==> src/rtl/nrd_seq_div_pkg.sv <==
// Shared constants for the sequential non-restoring divider.
package nrd_pkg;

  // FSM encodings
  localparam logic [1:0] IDLE = 2'd0;
  localparam logic [1:0] RUN  = 2'd1;
  localparam logic [1:0] FIX  = 2'd2;
  localparam logic [1:0] DONE = 2'd3;

  localparam int unsigned DEFAULT_WIDTH = 8;

  // Quotient reported on divide-by-zero; sliced down to the operand width at use.
  localparam logic [63:0] DZ_QUO_ALL = '1;

endpackage

==> src/rtl/nrd_seq_div_if.sv <==
// Controller <-> divider handshake and operand/result bundle.
interface nrd_seq_div_if #(
  parameter int unsigned WIDTH = 8
);
  logic             start;
  logic             signed_mode;
  logic [WIDTH-1:0] dividend;
  logic [WIDTH-1:0] divisor;
  logic             busy;
  logic             done;
  logic [WIDTH-1:0] quo;
  logic [WIDTH-1:0] rem;
  logic             div_by_zero;
  logic             ovf;

  modport master (
    output start, signed_mode, dividend, divisor,
    input  busy, done, quo, rem, div_by_zero, ovf
  );

  modport slave (
    input  start, signed_mode, dividend, divisor,
    output busy, done, quo, rem, div_by_zero, ovf
  );
endinterface

==> src/rtl/nrd_seq_div_step.sv <==
// One non-restoring iteration: shift {A,Q} left, add or subtract M by the sign of A,
// and shift in the new quotient bit.
module nrd_step #(
  parameter int unsigned WIDTH = 8
) (
  input  logic [WIDTH:0]   a,
  input  logic [WIDTH-1:0] q,
  input  logic [WIDTH-1:0] m,
  output logic [WIDTH:0]   a_n,
  output logic [WIDTH-1:0] q_n
);

  logic [WIDTH:0] a_sh;
  logic [WIDTH:0] m_ext;

  // Sign of the pre-shift partial remainder selects restore-by-add vs subtract.
  always_comb begin
    a_sh  = {a[WIDTH-1:0], q[WIDTH-1]};
    m_ext = {1'b0, m};
    a_n   = a[WIDTH] ? (a_sh + m_ext) : (a_sh - m_ext);
    q_n   = {q[WIDTH-2:0], ~a_n[WIDTH]};
  end

endmodule

==> src/rtl/nrd_seq_div.sv <==
// Multi-cycle non-restoring divider, one quotient bit per clock, with unsigned and
// signed (truncating) modes, divide-by-zero and signed-overflow flags.
module nrd_seq_div
  import nrd_pkg::*;
#(
  parameter int unsigned WIDTH     = DEFAULT_WIDTH,
  parameter bit          SIGNED_EN = 1'b1
) (
  input  logic         clk,
  input  logic         rst,
  nrd_seq_div_if.slave bus
);

  localparam int unsigned CntW = $clog2(WIDTH + 1);
  localparam logic [WIDTH-1:0] MinNeg = {1'b1, {(WIDTH - 1){1'b0}}};

  logic [1:0]       state_q, state_d;
  logic [WIDTH:0]   a_q;
  logic [WIDTH-1:0] q_q;
  logic [WIDTH-1:0] m_q;
  logic [WIDTH-1:0] dvd_q;
  logic [CntW-1:0]  cnt_q;
  logic             qneg_q, rneg_q, dz_q, ovf_pend_q;

  logic [WIDTH-1:0] quo_q, rem_q;
  logic             dbz_q, ovf_q;

  logic             accept;
  logic             sgn, sd, sv, zero_in;
  logic [WIDTH-1:0] dvd_mag, dvs_mag;
  logic [WIDTH:0]   a_step;
  logic [WIDTH-1:0] q_step;
  logic [WIDTH-1:0] rem_mag, quo_fix, rem_fix;

  // Operand decode on accept: sign extraction and magnitudes.
  always_comb begin
    accept  = bus.start && ((state_q == IDLE) || (state_q == DONE));
    sgn     = SIGNED_EN && bus.signed_mode;
    sd      = sgn && bus.dividend[WIDTH-1];
    sv      = sgn && bus.divisor[WIDTH-1];
    dvd_mag = sd ? (~bus.dividend + 1'b1) : bus.dividend;
    dvs_mag = sv ? (~bus.divisor + 1'b1) : bus.divisor;
    zero_in = (bus.divisor == '0);
  end

  nrd_step #(
    .WIDTH (WIDTH)
  ) u_step (
    .a   (a_q),
    .q   (q_q),
    .m   (m_q),
    .a_n (a_step),
    .q_n (q_step)
  );

  // Final remainder restore and sign correction.
  always_comb begin
    rem_mag = a_q[WIDTH] ? (a_q[WIDTH-1:0] + m_q) : a_q[WIDTH-1:0];
    quo_fix = qneg_q ? (~q_q + 1'b1) : q_q;
    rem_fix = rneg_q ? (~rem_mag + 1'b1) : rem_mag;
  end

  // FSM next state; a start in DONE chains straight into the next operation.
  always_comb begin
    state_d = state_q;
    unique case (state_q)
      IDLE: if (bus.start) state_d = zero_in ? FIX : RUN;
      RUN:  if (cnt_q == CntW'(WIDTH - 1)) state_d = FIX;
      FIX:  state_d = DONE;
      DONE: begin
        if (bus.start) state_d = zero_in ? FIX : RUN;
        else           state_d = IDLE;
      end
      default: state_d = IDLE;
    endcase
  end

  // State register.
  always_ff @(posedge clk or posedge rst) begin
    if (rst) state_q <= IDLE;
    else     state_q <= state_d;
  end

  // Working registers: load on accept, iterate in RUN.
  always_ff @(posedge clk or posedge rst) begin
    if (rst) begin
      a_q        <= '0;
      q_q        <= '0;
      m_q        <= '0;
      dvd_q      <= '0;
      cnt_q      <= '0;
      qneg_q     <= 1'b0;
      rneg_q     <= 1'b0;
      dz_q       <= 1'b0;
      ovf_pend_q <= 1'b0;
    end else if (accept) begin
      a_q        <= '0;
      q_q        <= dvd_mag;
      m_q        <= dvs_mag;
      dvd_q      <= bus.dividend;
      cnt_q      <= '0;
      qneg_q     <= sd ^ sv;
      rneg_q     <= sd;
      dz_q       <= zero_in;
      ovf_pend_q <= sgn && (bus.dividend == MinNeg) && (bus.divisor == '1);
    end else if (state_q == RUN) begin
      a_q   <= a_step;
      q_q   <= q_step;
      cnt_q <= cnt_q + 1'b1;
    end
  end

  // Result registers: flags clear on accept, everything written in FIX and held.
  always_ff @(posedge clk or posedge rst) begin
    if (rst) begin
      quo_q <= '0;
      rem_q <= '0;
      dbz_q <= 1'b0;
      ovf_q <= 1'b0;
    end else if (accept) begin
      dbz_q <= 1'b0;
      ovf_q <= 1'b0;
    end else if (state_q == FIX) begin
      if (dz_q) begin
        quo_q <= DZ_QUO_ALL[WIDTH-1:0];
        rem_q <= dvd_q;
        dbz_q <= 1'b1;
      end else begin
        // Overflow needs no special path: |MIN| fits the unsigned quotient and wraps.
        quo_q <= quo_fix;
        rem_q <= rem_fix;
        ovf_q <= ovf_pend_q;
      end
    end
  end

  assign bus.busy        = (state_q == RUN) || (state_q == FIX);
  assign bus.done        = (state_q == DONE);
  assign bus.quo         = quo_q;
  assign bus.rem         = rem_q;
  assign bus.div_by_zero = dbz_q;
  assign bus.ovf         = ovf_q;

endmodule
==> src/flat_wrapper.sv <==
// flat-port wrapper written by rule: the top's interface ports become plain ports
module nrd_seq_div_flat import nrd_pkg::*;
#(
  parameter int unsigned WIDTH     = DEFAULT_WIDTH,
  parameter bit          SIGNED_EN = 1'b1
)
  (clk, rst, bus_start, bus_signed_mode, bus_dividend, bus_divisor, bus_busy, bus_done, bus_quo, bus_rem, bus_div_by_zero, bus_ovf);
  nrd_seq_div_if #(.WIDTH(WIDTH)) bus_i ();
  input  logic clk;
  input  logic rst;
  input wire logic [$bits(bus_i.start)-1:0] bus_start;
  input wire logic [$bits(bus_i.signed_mode)-1:0] bus_signed_mode;
  input wire logic [$bits(bus_i.dividend)-1:0] bus_dividend;
  input wire logic [$bits(bus_i.divisor)-1:0] bus_divisor;
  output wire logic [$bits(bus_i.busy)-1:0] bus_busy;
  output wire logic [$bits(bus_i.done)-1:0] bus_done;
  output wire logic [$bits(bus_i.quo)-1:0] bus_quo;
  output wire logic [$bits(bus_i.rem)-1:0] bus_rem;
  output wire logic [$bits(bus_i.div_by_zero)-1:0] bus_div_by_zero;
  output wire logic [$bits(bus_i.ovf)-1:0] bus_ovf;
  assign bus_i.start = bus_start;
  assign bus_i.signed_mode = bus_signed_mode;
  assign bus_i.dividend = bus_dividend;
  assign bus_i.divisor = bus_divisor;
  assign bus_busy = bus_i.busy;
  assign bus_done = bus_i.done;
  assign bus_quo = bus_i.quo;
  assign bus_rem = bus_i.rem;
  assign bus_div_by_zero = bus_i.div_by_zero;
  assign bus_ovf = bus_i.ovf;
  nrd_seq_div #(.WIDTH(WIDTH), .SIGNED_EN(SIGNED_EN)) u_core (.clk(clk), .rst(rst), .bus(bus_i));
endmodule
==> config.mk <==
export PLATFORM = asap7
export DESIGN_NAME = nrd_seq_div_flat
export DESIGN_NICKNAME = d
export VERILOG_FILES = /design/src/rtl/nrd_seq_div_pkg.sv /design/src/rtl/nrd_seq_div_if.sv /design/src/rtl/nrd_seq_div_step.sv /design/src/rtl/nrd_seq_div.sv /design/src/flat_wrapper.sv
export SDC_FILE = /design/constraint.sdc
export NUM_CORES = 1
export LEC_CHECK = 0
export CORE_ASPECT_RATIO = 0.6
export CORE_MARGIN = 1.5
export CORE_UTILIZATION = 50
export CORNER = WC
export CTS_CLUSTER_SIZE = 20
export DETAILED_ROUTE_END_ITERATION = 12
export DONT_BUFFER_PORTS = 1
export PLACE_DENSITY = 0.74
export SLEW_MARGIN = 20
export SYNTH_ARGS = -nofsm -noshare
export SYNTH_HDL_FRONTEND = slang
export SYNTH_SLANG_ARGS = --single-unit
==> constraint.sdc <==
# times in ps, capacitances in fF
create_clock -name clk -period 681 [get_ports clk]
set_clock_uncertainty 15 [all_clocks]
set_input_delay 136.2 -clock clk [delete_from_list [all_inputs] [get_ports clk]]
set_output_delay 136.2 -clock clk [all_outputs]
set_load 3 [all_outputs]
# == Word-level counts from Yosys, hierarchy flattened ==
# Cells that the tools add are included.
# op_classes
n_addsub,8
eq_ne,9
mux,25
bitwise_logic,7
n_reduce_logical,16
# op_table
operator,n
two-way mux 8 bit,9
adder 8 x 1 -> 8 bit (second input constant),4
inverter 8 bit,4
two-way mux 9 bit,3
equality test 8 bit (second input constant),2
adder 9 x 8 -> 9 bit,1
subtractor 9 x 8 -> 9 bit,1
adder 8 bit,1
logical NOT 8 bit,1
two-way mux 2 bit,4
two-way mux 4 bit,2
case mux 2 bit (4 select lines),1
AND reduction 2 bit,4
two-way mux 1 bit,6
nonzero test 2 bit,3
logical AND 1 bit,5
adder 4 x 1 -> 4 bit (second input constant),1
equality test 2 bit (second input constant),2
equality test 4 x 3 -> 1 bit (second input constant),1
inequality test 2 bit (second input constant),2
equality test 2 x 1 -> 1 bit (second input constant),1
logical NOT 2 bit,1
logical OR 1 bit,2
inequality test 2 x 1 -> 1 bit (second input constant),1
2 further kinds,3
# totals
reg_bits,61
in_bits,20
elab_cells,79

# == Depth between registers and ports, before layout ==
# Gate-level depths: netlist of run 1.
# logic_depth
depth_word,6
depth_mapped,15

# == Cells and area by module ==
# Synthesis of run 1 repeated with hierarchy kept, for this count alone.
# hier_totals
cells_unflattened,500
hier_area_um2,68.366
# by_module_without_submodules
module,n_inst,cells_each,area_per_inst_um2,seq_area_each_um2
nrd_seq_div,1,424,59.545,23.124
nrd_step,1,76,8.821,0.000

# == Worst setup path before layout of run 1 ==
# OpenSTA, ideal clock, no wires.
# synth_timing
path_kind,reg-to-reg
start,register u_core.a_q[8]
end,register u_core.a_q[8]
setup_time_ps,34.2
t_arrival_ps,638.1
path_slack_ps,-6.3
path_stages_with_launch,16
path_cell_list,DFFASRHQNx1 -> BUFx2 -> INVx1 -> BUFx2 -> OA21x2 -> OR2x2 -> FAx1 -> INVx1 -> FAx1 -> INVx1 -> FAx1 -> INVx1 -> MAJx2 -> OA211x2 -> AOI211x1 -> OR3x1
# synth_via
elab_chain_cells,3
# synth_lines
item,line,source
start: declaration,nrd_seq_div.sv:18,logic [WIDTH:0] a_q;
start signal: assignment,nrd_seq_div.sv:107,a_q <= a_step;
two-way mux 9 bit,nrd_seq_div_step.sv:20,a_n = a[WIDTH] ? (a_sh + m_ext) : (a_sh - m_ext);
two-way mux 9 bit,nrd_seq_div.sv:106,end else if (state_q == RUN) begin
two-way mux 9 bit,nrd_seq_div.sv:96,end else if (accept) begin
# Every way passes these cells. The select of a mux whose other input is x is not followed.
# A chain may end at the register's enable or synchronous reset.

# == Final worst setup path of run 1 ==
# Same ends and word-level chain as after synthesis.

==> metrics.md, run 1 <==
| Metric | Value |
|---|---|
| CP Cell Sequence | `INVx2 > OA21x2 > OR2x2 > FAx1 > INVx1 > FAx1 > INVx1 > FAx1 > INVx1 > MAJx2 > OA211x2 > AOI211x1 > OR3x1` |
| Die extent in x | `18.26 microns` |
| Post-Syn Area | `69.87 sq um` |
| Hold EP | `u_core.state_q[1]` |
| Io pins | `40` |
| Vias per cell | `8.058` |
| Relative slew slack | `23.32%` |
| IO buf count | `0` |
| Compound-Gate Fraction of Synth Area | `25.61%` |
| Seq pwr share | `25.1%` |
| Crit start category | `flip-flop` |
| Slowest CP cell | `DFFASRHQNx1` |
| H-tree depth reported by CTS | `3` |
| Hold Path Origin | `bus_start` |
| Reg clk slew, reported paths | `33 ps` |
| Adder-Cell Fraction of Synth Area | `2.108%` |
| Total number of vias | `5,133` |
| Cells after Synth | `513` |
| LEAKAGE | `0.6761 uW` |
| Later-pin clock latency in the skew report | `91 ps` |
| Setup total negative slack | `0 ps` |
| Min cycle time layout | `653.2 ps` |
| Cell area power density | `10,290 mW/mm^2` |
| Least-Margin Pin Slew | `245.4 ps` |
| Final Hold Fails | `0` |
| RSZ-0062 raised after global routing | `no` |
| Worst reg2reg path startpoint | `u_core.a_q[8]` |
| Rows | `33` |
| Clock Sinks | `61` |
| DR iter-0 viols | `108` |
| Peak supply drop | `between 3 and 4 mV` |
| Library cells used by synthesis | `39` |
| CTS buffer count | `9` |
| Clock root buffer | `BUFx4` |
| Die area | `222.0 sq um` |
| Starting Density | `between 50% and 60%` |
| Setup CP Type | `reg -> reg` |
| Slew Viols, Final | `0` |
| Area grow syn2layout | `7.346%` |
| Fmax | `around 1.5 GHz` |
| P_sw | `331.7 uW` |
| Total congestion overflow | `0` |
| Routed wire length | `around 1.5 mm` |
| Final GP Congestion | `0.6135` |
| Combinational power share | `approximately 66%` |
| GRT Total Usage | `8.064%` |
| Worst path required time | `~730 ps` |
| Sequential Area | `23.12 sq um` |
| Clock Power Share | `8.6%` |
| Status | `completed` |
| Area contributors post-synth | `DFFASRHQNx1 33%, XNOR2x2 7.1%, OA21x2 4.4%` |
| Critical path peak fanout | `5` |
| Internal | `439.5 uW` |
| DRT Pass-1 Iters | `4` |
| Die Ht | `roughly 12 microns` |
| Flops & latches, synth | `61` |
| Setup crit end kind | `flip-flop` |
| Synth warn | `1` |
| ANT nets after route | `0` |
| Diode count | `0` |
| Top cell type by total area after synthesis | `DFFASRHQNx1` |
| R2R Setup Slk | `28 ps` |
| Worst R2R Path Depth | `13` |
| Worst hold margin | `slightly above 30 ps` |
| Post-synth top area share | `~33%` |
| DRC | `0` |
| Synth Area per Inst | `0.1362 sq um` |
| Hold Path Depth | `2` |
| Sw frac | `42.97%` |
| Seq/Total Area, Yosys | `between 30% and 40%` |
| WL per Instance | `2.355 microns` |
| Simple-gate area share of the yosys netlist | `21.70%` |
| Setup violations, final | `0` |
| CTS tree | `built` |
| Hold crit path type | `in -> reg` |
| Post-DP HPWL | `1.168 mm` |
| First-pass GRT wire length | `~2.3 mm` |
| Hold buffers post-CTS | `0` |
| XOR/XNOR Fraction of Synth Area | `10.10%` |
| Nets@finish | `591` |
| Buffers & Inverters on Critical Path | `4` |
| Slowest stage delay, CP | `117 ps` |
| Vias in the first global route | `4,422` |
| Delay-heaviest family, CP | `adder cells` |
| Largest net degree at the start of global routing | `50` |
| Share of layout cells above drive strength 1 | `34.33%` |
| Main combinational cell family by area after synthesis | `compound AO/OA/AOI/OAI gates` |
| Period Utilization, post-route | `95.91%` |
| CORE AREA | `135.7 sq um` |
| MaxCap Viol Count | `0` |
| Arrival time worst endpoint | `702 ps` |
| Fillers | `695` |
| Clk buf depth | `2` |
| Multi-input gate area | `41.58 sq um` |
| Reg-to-reg critical path endpoint | `u_core.a_q[8]` |
[metrics by stage]
stage	util [%]	power, uW	setup WS (ps)	instance area (sq um)	instances
floorplan	-	656.7	3.903	72.51	573
global placement	53.74	690.5	37.49	72.91	619
detailed placement	53.74	699.2	22.37	72.91	619
CTS	55.08	765.0	19.98	74.74	634
global route	55.28	799.5	3.137	75.00	637
finish	55.28	771.9	27.84	75.00	637
[flip-flops by register name, summed over array words and instances, names as in the netlist]
register / count
u_core.bus.ovf: 1
u_core.qneg_q: 1
u_core.q_q: 8
u_core.ovf_pend_q: 1
u_core.dvd_q: 8
u_core.bus.div_by_zero: 1
u_core.dz_q: 1
u_core.m_q: 8
u_core.bus.rem: 8
u_core.bus.quo: 8
u_core.a_q: 9
u_core.cnt_q: 4
u_core.state_q: 2
u_core.rneg_q: 1
[power groups by stage]
stage               Combinational (uW)  Sequential, uW  Clock (uW)
floorplan                          482             174           0
global placement                   497             193           0
detailed placement                 505             194           0
CTS                                506             192        66.9
global route                       533             197        69.7
finish                             512             194        66.3
[routing by layer]
layer  wire [microns]  vias to the layer above  track usage (%)
M1                  -                     1817                -
M2                613                     2846            21.93
M3                640                      442            13.55
M4                219                       28            2.707
M5                 26                        0            1.354
M6                  0                        0                0
M7                  0                        -                0
[worst max path at each step]
| stage | slack [ps] | start | depth (start not counted) | to |
|---|---|---|---|---|
| 2_1_floorplan | 4 | u_core.a_q[8] | 15 | u_core.a_q[8] |
| 3_3_place_gp | 37 | u_core.m_q[0] | 12 | u_core.a_q[8] |
| 3_5_place_dp | 22 | u_core.a_q[8] | 13 | u_core.a_q[8] |
| 4_1_cts | 20 | u_core.m_q[0] | 12 | u_core.a_q[8] |
| 5_1_grt | 3 | u_core.a_q[8] | 13 | u_core.a_q[8] |
| 6_report | 28 | u_core.a_q[8] | 13 | u_core.a_q[8] |
[placed cells by master, fill, tap and decap left out, drive strengths merged, types with 16 or more instances in the layout]
cell	count
AND3	32
XNOR2	31
OAI21	16
AND2	21
NOR2	19
BUF	37
DFFASRHQN	61
OA21	30
INV	47
OR2	17
AO21	34
OR3	25
TIEHI	61
NAND2	27
OA211	20
[kinds of logic (layout without fill, tap and decap cells)]
group | count (synthesis) | after routing
AOI/OAI and AO/OA | 148 | 148
xor gates and xnor gates | 44 | 44
adders and majority gates | 9 | 9
buffers and inverters | 86 | 84
DFF | 61 | 61
other | 1 | 61
and+or+nand+nor | 164 | 164
[area by class of cell]
| type | count | area share (%) |
|---|---|---|
| multi-input cells | 365 | 55.44 |
| flip-flops and latches | 61 | 30.83 |
| tie cells | 61 | 3.558 |
| inverters | 45 | 2.702 |
| well taps | 66 | 2.566 |
| repair buffers | 24 | 2.469 |
| clock buffers | 13 | 2.197 |
| clock inverters | 2 | 0.2333 |
[synthesized netlist by cell type, drive strengths merged]
| cell type | instances |
|---|---|
| NAND2 | 27 |
| XNOR2 | 31 |
| OAI21 | 16 |
| INV | 45 |
| OA211 | 20 |
| NOR3 | 5 |
| AO21 | 34 |
| AND4 | 8 |
| DFFASRHQN | 61 |
| NOR2 | 19 |
| XOR2 | 13 |
| AOI22 | 10 |
| AO22 | 1 |
| OA31 | 4 |
| AO32 | 2 |
| AND5 | 2 |
| BUF | 41 |
| AO31 | 3 |
| AO221 | 1 |
| NAND3 | 2 |
| AOI21 | 10 |
| OR3 | 25 |
| OA221 | 2 |
| MAJ | 5 |
| OA22 | 4 |
| AO211 | 1 |
| AND2 | 21 |
| AOI211 | 4 |
| AND3 | 32 |
| FA | 4 |
| TIEHI | 1 |
| OAI22 | 3 |
| OA21 | 30 |
| OR5 | 3 |
| OR4 | 3 |
| OR2 | 17 |
| OA222 | 3 |
[what timing repair did]
action,CTS,global route
setup buffers,0,4
resized for setup,0,3
endpoints found under the setup margin,0,3
(Power assumes the default switching activity.)
==> inputs of run 2 (changes only) <==
Settings changed: MAX_ROUTING_LAYER set to M5.
==> run 2 against run 1 <==
Effect of this change:
- largest power group unchanged
- first-iteration DRC count rose by 49%
- clock power decreased by 0.6%
- sequential share of layout area decreased by 0.14 points
- wire length fell by 0.47%
- critical path type unchanged
- die area unchanged
- global-route usage rose by 2.5 points
- register-to-register slack lost 4 ps
- hold slack got worse by 23 ps
- power shrank 0.61%
- clock-buffer cell count is 1 higher
- design area rose by 0.47%
- critical path depth fell by 1
- highest routed layer unchanged
==> metrics.md, run 2 (synthesized netlist as in run 1, its figures left out) <==
| Metric | Value |
|---|---|
| Hold buffers post-CTS | `0` |
| Post-DP HPWL | `roughly 1.2 mm` |
| Share of layout cells above drive strength 1 | `34.38%` |
| Setup CP Type | `reg -> reg` |
| Reg-to-reg critical path endpoint | `u_core.a_q[8]` |
| Fillers | `663` |
| Final Hold Fails | `0` |
| IO buf count | `0` |
| Min cycle time layout | `657.6 ps` |
| Vias per cell | `just under 8` |
| R2R Setup Slk | `23 ps` |
| Rows | `33` |
| Clock root buffer | `BUFx4` |
| Final core occ | `55.53%` |
| Area grow syn2layout | `7.847%` |
| ANT nets after route | `0` |
| Crit start category | `flip-flop` |
| CTS buffer count | `9` |
| Slowest CP cell | `DFFASRHQNx1` |
| Arrival time worst endpoint | `around 700 ps` |
| LEAKAGE | `between 0.6 and 0.7 uW` |
| First-pass GRT wire length | `roughly 2.3 mm` |
| DRT Pass-1 Iters | `4` |
| Worst path required time | `727 ps` |
| Critical path peak fanout | `9` |
| Die Ht | `12.16 microns` |
| Placed Area | `72.89 sq um` |
| CP Cell Sequence | `BUFx2 > AND2x2 > OA21x2 > OR2x2 > FAx1 > INVx1 > FAx1 > INVx1 > MAJx2 > OA211x2 > AOI211x1 > OR3x1` |
| H-tree depth reported by CTS | `3` |
| Worst reg2reg path startpoint | `u_core.m_q[0]` |
| Slowest stage delay, CP | `113 ps` |
| Io pins | `40` |
| Status | `completed` |
| MaxCap Viol Count | `0` |
| Worst R2R Path Depth | `12` |
| Later-pin clock latency in the skew report | `92 ps` |
| Largest net degree at the start of global routing | `50` |
| Final GP Congestion | `0.6272` |
| Starting Density | `51.49%` |
| Vias in the first global route | `between 4,000 and 5,000` |
| Reg clk slew, reported paths | `33 ps` |
| Clock Sinks | `just over 60` |
| Fmax | `1.521 GHz` |
| Diode count | `0` |
| Clk buf depth | `2` |
| Relative slew slack | `approximately a quarter` |
| Hold crit path type | `in -> async` |
| Peak supply drop | `3.135 mV` |
| DR iter-0 viols | `161` |
| Routed wire length | `1.493 mm` |
| Slew Viols, Final | `0` |
| Setup violations, final | `0` |
| CTS tree | `built` |
| DRC | `0` |
| Period Utilization, post-route | `just under 100%` |
| Cell area power density | `10,180 mW/mm^2` |
| Total congestion overflow | `0` |
| CORE AREA | `135.7 sq um` |
| Setup total negative slack | `0 ps` |
| Nets@finish | `592` |
| Most frequent cells in the layout | `61 x DFFASRHQNx1, 61 x TIEHIx1, 43 x INVx1, 34 x AO21x1, 32 x AND3x1` |
| Die area | `222.0 sq um` |
| RSZ-0062 raised after global routing | `no` |
| Largest Register | `u_core.a_q` |
| Max reg flops | `9` |
| Setup crit end kind | `flip-flop` |
| GRT Total Usage | `10.52%` |
| WL per Instance | `around 2.3 microns` |
| Die extent in x | `~18 microns` |
| Design area | `75.35 sq um` |
| Least-Margin Pin Slew | `around 240 ps` |
| Total number of vias | `5,050` |
-- run 2: cell types whose count changed in the layout (fill, tap and decap cells not counted), sizes merged --
cell / change
BUF: +2
-- run 2: metal layers --
metal  up-vias  GRT usage [%]  wire [microns]
M7           -              -               0
M6           0              -               0
M5           0          1.811              35
M4          33          3.294             243
M3         427          13.14             617
M2        2771          21.58             597
M1        1819              -               -
-- run 2: report_power, final --
| part | total, uW | switching (uW) | leakage, uW | internal [uW] |
|---|---|---|---|---|
| Combinational | 507 | 246 | 0.505 | 260 |
| Sequential | 194 | 52.3 | 0.147 | 142 |
| Clock | 65.9 | 30.6 | 0.0310 | 35.2 |
-- run 2: through the flow --
step | setup slack [ps] | instances | total power (uW) | hold WS, ps
2_1_floorplan | 3.903 | 573 | 656.7 | 64.22
3_3_place_gp | 36.60 | 619 | 690.0 | 67.60
3_5_place_dp | 21.22 | 619 | 697.4 | 69.08
4_1_cts | 18.62 | 635 | 762.9 | 30.07
5_1_grt | 0.04519 | 639 | 795.1 | 2.387
6_report | 23.42 | 639 | 767.2 | 7.822
-- run 2: worst max-delay path, delay by kind of cell (launching register included) --
family          cells  cell delay, ps
fa+ha+maj           3             139
compound gates      3             124
buf+inv             3             119
simple gates        3             118
flops               1             113
-- run 2: cell type report --
type                       instances  area (sq um)  share of cell area (%)
timing repair buffer              25         2.231                   2.961
tie                               61         2.668                   3.541
sequential                        61         23.12                   30.69
clock buffer                      14         1.648                   2.187
tap                               66         1.925                   2.554
multi-input combinational        365         41.58                   55.19
clock inverter                     2        0.1604                  0.2128
inverter                          45         2.012                   2.670
-- run 2: worst max path at each step --
stage | slack (ps) | endpoint | from | depth (start not counted)
finish | 23 | u_core.a_q[8] | u_core.m_q[0] | 12
detailed placement | 21 | u_core.a_q[8] | u_core.a_q[8] | 13
CTS | 19 | u_core.a_q[8] | u_core.a_q[8] | 13
global placement | 37 | u_core.a_q[8] | u_core.m_q[0] | 12
floorplan | 4 | u_core.a_q[8] | u_core.a_q[8] | 15
global route | 0.05 | u_core.a_q[8] | u_core.m_q[0] | 13
-- run 2: timing repair --
action | 4_1_cts | 5_1_grt
setup buffers | 0 | 2
resized for setup | 0 | 1
endpoints found under the setup margin | 0 | 2
==> inputs of run 3 (changes only) <==
Settings changed: CELL_PAD_IN_SITES_DETAIL_PLACEMENT set to 1, CELL_PAD_IN_SITES_GLOBAL_PLACEMENT set to 1, CORE_UTILIZATION 50 to 47, PLACE_DENSITY 0.74 to 0.83.
==> run 3 against run 2 <==
Effect of this change:
- critical path type unchanged
- sequential share of layout area grew 0.083 points
- critical path depth grew 1
- power grew 1.6%
==> metrics.md, run 3 (synthesized netlist as in run 1, its figures left out) <==
| Metric | Value |
|---|---|
| Period Utilization, post-route | `just under 100%` |
| Vias in the first global route | `around 4,800` |
| M3 wire length | `750 microns` |
| Status | `completed` |
| H-tree depth reported by CTS | `3` |
| Diode count | `0` |
| Largest Register | `u_core.a_q` |
| WL M4 | `223 microns` |
| Largest net degree at the start of global routing | `slightly below 50` |
| Slew Viols, Final | `0` |
| Routed wire length | `1.676 mm` |
| WL per Instance | `roughly 2.6 microns` |
| CTS tree | `built` |
| Hold Path Origin | `bus_start` |
| Hold Path Depth | `2` |
| Worst hold margin | `30.74 ps` |
| Worst path required time | `753 ps` |
| Rows | `34` |
| DRC | `0` |
| First-pass GRT wire length | `between 2 and 3 mm` |
| CTS buffer count | `9` |
| MaxCap Viol Count | `0` |
| Relative slew slack | `~27%` |
| Max reg flops | `9` |
| Slowest CP cell | `DFFASRHQNx1` |
| Critical path peak fanout | `6` |
| Setup total negative slack | `0 ps` |
| Final Hold Fails | `0` |
| Die Ht | `~12 microns` |
| Hold EP | `u_core.state_q[1]` |
| Area grow syn2layout | `7.555%` |
| Most frequent cells in the layout | `61 x DFFASRHQNx1, 61 x TIEHIx1, 43 x INVx1, 34 x AO21x1, 32 x AND3x1` |
| Total congestion overflow | `0` |
| Hold crit path type | `in -> reg` |
| Arrival time worst endpoint | `about 730 ps` |
| Reg-to-reg critical path endpoint | `u_core.a_q[8]` |
| Peak supply drop | `slightly above 3 mV` |
| Crit start category | `flip-flop` |
| Setup CP Type | `reg -> reg` |
| DR top layer | `M5` |
| GRT Total Usage | `11.42%` |
| Setup violations, final | `0` |
| DRT Pass-1 Iters | `4` |
| Reg clk slew, reported paths | `34 ps` |
| Die area | `233.2 sq um` |
| Fmax | `1.516 GHz` |
| Slowest stage delay, CP | `123 ps` |
| LEAKAGE | `slightly below 0.7 uW` |
| IO buf count | `0` |
| Total number of vias | `between 5,000 and 6,000` |
| Clock Sinks | `61` |
| Wl on M2 | `between 600 and 700 microns` |
| Vias per cell | `8.037` |
| Post-DP HPWL | `1.292 mm` |
| R2R Setup Slk | `approximately 21 ps` |
| ANT nets after route | `0` |
| Worst R2R Path Depth | `13` |
| Min cycle time layout | `around 660 ps` |
| Cell area power density | `10,370 mW/mm^2` |
| DR iter-0 viols | `roughly 140` |
| Least-Margin Pin Slew | `234.0 ps` |
| CORE AREA | `144.3 sq um` |
| Die extent in x | `18.74 microns` |
| Io pins | `40` |
| Critical Path Source | `u_core.a_q[8]` |
| Clock root buffer | `BUFx4` |
| Starting Density | `48.43%` |
| Fillers | `986` |
| Nets@finish | `approximately 590` |
| Later-pin clock latency in the skew report | `92 ps` |
| Final GP Congestion | `0.6221` |
| Worst reg2reg path startpoint | `u_core.a_q[8]` |
| Clk buf depth | `2` |
| CP Cell Sequence | `INVx2 > OA21x2 > OR2x2 > FAx1 > INVx1 > FAx1 > INVx1 > FAx1 > INVx1 > MAJx2 > OA211x2 > OA31x2 > OR3x1` |
| Share of layout cells above drive strength 1 | `between 30 and 40%` |
| Setup crit end kind | `flip-flop` |
run 3: where the power goes:
part           switching, uW  total (uW)  internal (uW)  leakage, uW
clock                   33.1        64.0           30.9       0.0293
sequential              53.3         195            142        0.147
combinational            256         520            263        0.501
total                    343         779            436        0.677
run 3: worst max path at each step:
stage	cells after the start	slack, ps	end
after global placement	13	27	u_core.a_q[8]
after floorplan	15	4	u_core.a_q[8]
final	13	21	u_core.a_q[8]
after detailed placement	13	12	u_core.a_q[8]
after CTS	13	8	u_core.a_q[8]
after global routing	13	-4	u_core.a_q[8]
run 3: area by class of cell:
type	instances	area [sq um]	area share [%]
clock inverters	4	0.3645	0.4851
inverters	45	2.012	2.678
repair buffers	27	2.041	2.716
multi-input cells	365	41.58	55.34
tie cells	61	2.668	3.551
flip-flops and latches	61	23.12	30.77
clock buffers	12	1.371	1.824
well taps	68	1.983	2.639
run 3: stage by stage:
step / worst slack (ps) / power [uW] / util (%) / instance area [sq um] / cells
after global placement: 26.78 / 693.6 / 50.62 / 73.02 / 622
after CTS: 8.259 / 770.7 / 51.82 / 74.75 / 638
final: 21.24 / 779.2 / 52.09 / 75.15 / 643
after detailed placement: 12.32 / 706.6 / 50.62 / 73.02 / 622
after floorplan: 3.903 / 656.7 / - / 72.51 / 573
after global routing: -4.131 / 807.0 / 52.09 / 75.15 / 643
run 3: layer usage:
metal	up-vias	track usage [%]
M7	-	-
M5	0	1.892
M1	1823	-
M2	2937	21.98
M3	376	15.93
M6	0	-
M4	32	3.159
run 3: timing repair:
action	CTS	global route
hold buffers	0	0
endpoints found under the setup margin	0	3
gates resized for setup	0	1
setup buffers	0	5
run 3: worst max-delay path: cells and delay by family, from the launching register on:
| kind | cells | cell delay (ps) |
|---|---|---|
| compound gates | 3 | 142 |
| fa+ha+maj | 4 | 172 |
| buf+inv | 4 | 114 |
| flops | 1 | 123 |
| simple gates | 2 | 88 |
